### config.mk
export PLATFORM = asap7
export DESIGN_NAME = tick_timer_sched
export DESIGN_NICKNAME = d
export VERILOG_FILES = /design/src/rtl/tick_timer_sched_pkg.sv /design/src/rtl/tick_timer_sched_tick_gen.sv /design/src/rtl/tick_timer_sched.sv
export SDC_FILE = /design/constraint.sdc
export NUM_CORES = 1
export LEC_CHECK = 0
export BUFFER_PORTS_ARGS = -buffer_cell BUFx4_ASAP7_75t_R
export CAP_MARGIN = 20
export CORE_ASPECT_RATIO = 0.9
export CORE_MARGIN = 1
export CORE_UTILIZATION = 57
export CORNER = BC
export CTS_CLUSTER_SIZE = 10
export DETAILED_ROUTE_END_ITERATION = 7
export HOLD_SLACK_MARGIN = 12.0
export PLACE_DENSITY = 0.83
export SYNTH_ARGS = -nofsm -noshare
export SYNTH_HDL_FRONTEND = slang
export SYNTH_HIERARCHICAL = 1
export SYNTH_MINIMUM_KEEP_SIZE = 0
export SYNTH_SLANG_ARGS = --single-unit
### constraint.sdc
# times in ps, capacitances in fF
create_clock -name clk -period 350 [get_ports clk]
set_input_delay 35 -clock clk [delete_from_list [all_inputs] [get_ports clk]]
set_output_delay 35 -clock clk [all_outputs]
set_load 0.5 [all_outputs]
### src/rtl/tick_timer_sched_pkg.sv
// tick_timer_sched shared definitions.
// State encoding and default sizing for the shared tick timer.
package tick_timer_sched_pkg;

    localparam logic [1:0] IDLE = 2'd0;
    localparam logic [1:0] RUN  = 2'd1;
    localparam logic [1:0] DONE = 2'd2;

    localparam int DEF_NREQ  = 4;
    localparam int DEF_DIV   = 5000;
    localparam int DEF_CNT_W = 16;
    localparam int DEF_DUR_W = 16;

endpackage

### src/rtl/tick_timer_sched_tick_gen.sv
// Prescaler for the shared timer.
// Counts 0..DIV while enabled; tick marks the terminal count.
module tick_gen #(
    parameter int DIV   = 5000,
    parameter int CNT_W = 16
) (
    input  logic clk,
    input  logic reset,
    input  logic clr,
    input  logic en,
    output logic tick
);

    logic [CNT_W-1:0] cnt;
    logic             at_top;

    assign at_top = (cnt == CNT_W'(DIV));
    assign tick   = en & ~clr & at_top;

    always_ff @(posedge clk or posedge reset) begin
        if (reset) begin
            cnt <= '0;
        end else if (clr) begin
            cnt <= '0;
        end else if (en) begin
            cnt <= at_top ? '0 : cnt + CNT_W'(1);
        end
    end

endmodule

### src/rtl/tick_timer_sched.sv
// Shared one-shot timer: round-robin grant of one prescaler and one
// duration counter to NREQ requesters, with a done pulse per grant.
module tick_timer_sched
    import tick_timer_sched_pkg::*;
#(
    parameter int NREQ  = DEF_NREQ,
    parameter int DIV   = DEF_DIV,
    parameter int CNT_W = DEF_CNT_W,
    parameter int DUR_W = DEF_DUR_W
) (
    input  logic                  clk,
    input  logic                  reset,
    input  logic [NREQ-1:0]       req,
    input  logic [NREQ*DUR_W-1:0] dur,
    output logic [NREQ-1:0]       gnt,
    output logic [NREQ-1:0]       done,
    output logic                  busy,
    output logic                  tick
);

    localparam int LW = (NREQ > 1) ? $clog2(NREQ) : 1;

    logic [1:0]       state;
    logic [LW-1:0]    last;
    logic [DUR_W-1:0] remaining;

    logic [NREQ-1:0]  rot;
    int               off;
    logic [LW-1:0]    win;
    logic [NREQ-1:0]  win_oh;
    logic [DUR_W-1:0] win_dur;
    logic             own;
    logic             pre_en;

    // Rotate so the search starts at last+1.
    always_comb begin
        rot = '0;
        for (int i = 0; i < NREQ; i++) begin
            rot[i] = req[(int'(last) + 1 + i) % NREQ];
        end
    end

    // Find first one, highest index scanned first so the lowest wins.
    always_comb begin
        off = 0;
        for (int i = NREQ - 1; i >= 0; i--) begin
            if (rot[i]) begin
                off = i;
            end
        end
    end

    always_comb begin
        win     = LW'((int'(last) + 1 + off) % NREQ);
        win_oh  = NREQ'(1) << win;
        win_dur = dur[int'(win)*DUR_W +: DUR_W];
    end

    assign own    = |(req & gnt);
    assign busy   = (state != IDLE);
    assign pre_en = (state == RUN);

    tick_gen #(
        .DIV   (DIV),
        .CNT_W (CNT_W)
    ) u_tick (
        .clk   (clk),
        .reset (reset),
        .clr   (~pre_en),
        .en    (pre_en),
        .tick  (tick)
    );

    always_ff @(posedge clk or posedge reset) begin
        if (reset) begin
            state     <= IDLE;
            gnt       <= '0;
            done      <= '0;
            last      <= LW'(NREQ - 1);
            remaining <= '0;
        end else begin
            done <= '0;
            case (state)
                IDLE: begin
                    if (|req) begin
                        gnt       <= win_oh;
                        last      <= win;
                        remaining <= win_dur;
                        state     <= (win_dur == '0) ? DONE : RUN;
                    end
                end
                RUN: begin
                    if (!own) begin
                        gnt   <= '0;
                        state <= IDLE;
                    end else if (tick) begin
                        remaining <= remaining - DUR_W'(1);
                        if (remaining == DUR_W'(1)) begin
                            done  <= gnt;
                            gnt   <= '0;
                            state <= DONE;
                        end
                    end
                end
                DONE: begin
                    // Zero-duration grants arrive here with gnt still set.
                    if (|gnt) begin
                        done <= gnt;
                        gnt  <= '0;
                    end else begin
                        state <= IDLE;
                    end
                end
                default: begin
                    gnt   <= '0;
                    state <= IDLE;
                end
            endcase
        end
    end

endmodule

==> impl_metrics.toml <==
[yosys]
syn-cell-area_um2 = 51.9
synth_comb_area_leader = "compound AO/OA/AOI/OAI gates"
synth_compound_area_share_pct = 28.1
yosys.area_share.simple_pct = 27.9
synthCells = 408
synthAdderAreaFrac_pct = 0.253
async_flop_share_pct = 100
synth_xor_area_share_pct = 2.19
synth.distinct_cells = 39
syn-mean-instance-area_um2 = 0.127
synth_warnings = 33
yosysSeqAreaShare_pct = 32.2
ys_seq_elements = 44
ys.flop_type = "DFFASRHQNx1"

[detailed_routing]
vias = 4383
wl_um = 1150
viasPerCell = 7.48
drt-m2-wl_um = 440
m3WireLength_um = 532
drt-initial-drc-count = 84
route.m4.wl_um = 146
remaining_drc_errors = 0
drt-wirelength-per-cell_um = 1.97
ant_nets = 0
first_pass_iters = 4

[place]
dp_hpwl_um = 882
gp_congestion = 0.563
io_buffers = 79

[floorplanning]
io_pins = 80
rows = 33
coreArea_um2 = 89.0
die_h_um = 11.0
start_util_pct = 58.3
dieArea_um2 = 133
die_x_um = 12.1

[layout]
nets = 589
num_antenna_cells = 0
layout-drive-gt1-share_pct = 26.2
area_growth_pct = 20.9
final_util_pct = 70.5

[setup_path]
worstPathArrival_ps = 329
crit_path_end_kind = "flip-flop"
critPathRequiredTime_ps = 378
crit_type = "flip-flop to flip-flop"
cp-start-kind = "flip-flop"
cp_max_fo = 23

[timing]
period_needed_ps = 301
tightest_slew_ps = 180
skew_ps = 4.45
hold-worst-slack_ps = 14.6
maxSlewHeadroom_pct = 43.8
slew_violations = 0
fin_crit_sh_pct = 86.0
fin_setup_tns_ps = 0
max_freq_mhz = 3320
rsz0062_at_grt = "no"
finalSetupViolations = 0
finalHoldViolCount = 0

[clock_tree]
cts.clk_slew.worst_paths_ps = 33
cts.repair.resized = 0
cts_setup_buffers = 0
h-tree-depth = 2
clk_latency_ps = 42
cts_tree = "done"
clockBufferDepth = 2
clock-sinks = 44
root_buffer = "BUFx2"
cts_buffers = 5
cts_hold_buffers = 0

[grt]
use_m2_pct = 26.4
grt_util_m4_pct = 2.54
overflow = 0
grt_util_m3_pct = 19.5
grt_use_total_pct = 10.4
grt_max_degree = 36
grt_pass1_wl_um = 1830
first_global_vias = 3793
busiest_layer = "M2"

[run_status]
outcome = "finished clean"

[power]
power_density_nw_per_um2 = 20800
ir_worst_vdd_mv = 13.5
leakage_nw = 31.9

[hold_path]
hold_path_class = "input pin to async pin"

[job]
cap_violations = 0
synth_stat cells, types with 2 or more instances:
library cell	n	area, um^2
AO22x1	3	0.394
BUFx2	12	0.875
BUFx3	3	0.262
AO221x1	2	0.292
XNOR2x2	2	0.321
AO32x1	21	2.45
OR5x1	5	0.583
INVx1	45	1.97
OR2x2	2	0.175
AOI21x1	25	2.92
AND4x1	15	1.53
AND3x1	20	1.75
BUFx12f	2	0.525
AOI22x1	11	1.60
OR4x1	8	0.816
AND5x1	3	0.350
OR3x4	2	0.262
OR3x1	11	0.962
NOR2x1	19	1.66
TIEHIx1	2	0.0875
AO21x1	29	2.54
OA211x2	6	0.700
OA21x2	13	1.33
DFFASRHQNx1	44	16.7
NAND2x1	59	5.16
XOR2x2	4	0.642
OAI21x1	15	1.75
BUFx6f	7	1.02
AND2x2	8	0.700
critical path, stage by stage (launching register included):
cell,delay [ps]
DFFASRHQNx1,60
INVx1,14
NAND2x1,17
INVx1,14
BUFx3,30
OA21x2,29
AO21x1,59
BUFx3,34
OAI21x1,11
AOI22x1,13
final cells by class:
type	count	area (um^2)
clock inverter	2	0.408
fill	510	26.3
clock buffer	6	0.598
tie	44	1.92
timing repair buffer	87	8.88
inverter	45	1.97
tap	66	1.92
multi-input combinational	292	30.3
sequential	44	16.7
placed cells by master (no fill, tap or decap), drive strengths merged, types with 3 or more instances in the layout:
cell type and instances:
AND2 8, OR3 13, AOI21 25, AND5 3, INV 46, DFFASRHQN 44
AO32 21, TIEHI 44, AO21 29, AND3 21, NOR2 19, OAI21 15
XNOR2 3, AND4 15, BUF 93, AOI22 11, AO22 3, OA21 13
OR5 5, XOR2 4, NAND2 59, OR4 9, OA211 6
registers in the layout, indices dropped and copies added, names as in the netlist:
name        count
last            2
u_tick/cnt     16
state           2
done            4
remaining      16
gnt             4
per-layer routing:
layer | share of wire, % | vias up
M3 | 46 | 356
M5 | 2.8 | 0
M4 | 13 | 47
M1 | - | 1635
M2 | 38 | 2345
M6 | 0 | 0
M7 | 0 | -
logic make-up (layout without fill, tap and decap cells):
| kind of cell | count (synthesis) | in the layout |
|---|---|---|
| AO/OA/AOI/OAI | 128 | 128 |
| XOR/XNOR | 7 | 7 |
| adder cells (fa/ha/maj) | 1 | 1 |
| buffers and inverters | 70 | 140 |
| flip-flops | 44 | 44 |
| other | 2 | 44 |
| AND/OR/NAND/NOR | 156 | 156 |
final timing paths:
| kind | startpoint | to | slack [ps] | cells after the start |
|---|---|---|---|---|
| worst max-delay path | state[0] | remaining[10] | 49 | 9 |
| worst min-delay path | reset | u_tick/cnt[2] | 15 | 2 |
| worst max register to register | state[0] | remaining[10] | 49 | 9 |
| worst min register to register | gnt[3] | done[3] | 43 | 1 |
| max in group asynchronous | reset | last[1] | 251 | 2 |
| min in group clk | req[0] | gnt[0] | 32 | 4 |
power breakdown:
part	internal [mW]	switching, mW	total [mW]
Sequential	0.237	0.0759	0.313
Clock	0.0441	0.0689	0.113
Combinational	0.371	0.507	0.878
through the flow:
| step | area (um^2) | total power, mW | std cells | setup WS, ps |
|---|---|---|---|---|
| 6_report | 62.7 | 1.30 | 586 | 48.9 |
| 5_1_grt | 62.7 | 1.35 | 586 | 40.9 |
| 4_1_cts | 62.7 | 1.30 | 586 | 52.5 |
| 3_5_place_dp | 61.7 | 1.18 | 578 | 56.9 |
| 3_3_place_gp | 61.7 | 1.17 | 578 | 59.3 |
| 2_1_floorplan | 53.7 | 1.11 | 450 | 33.4 |
No activity file was read; power rests on OpenSTA's default activity.
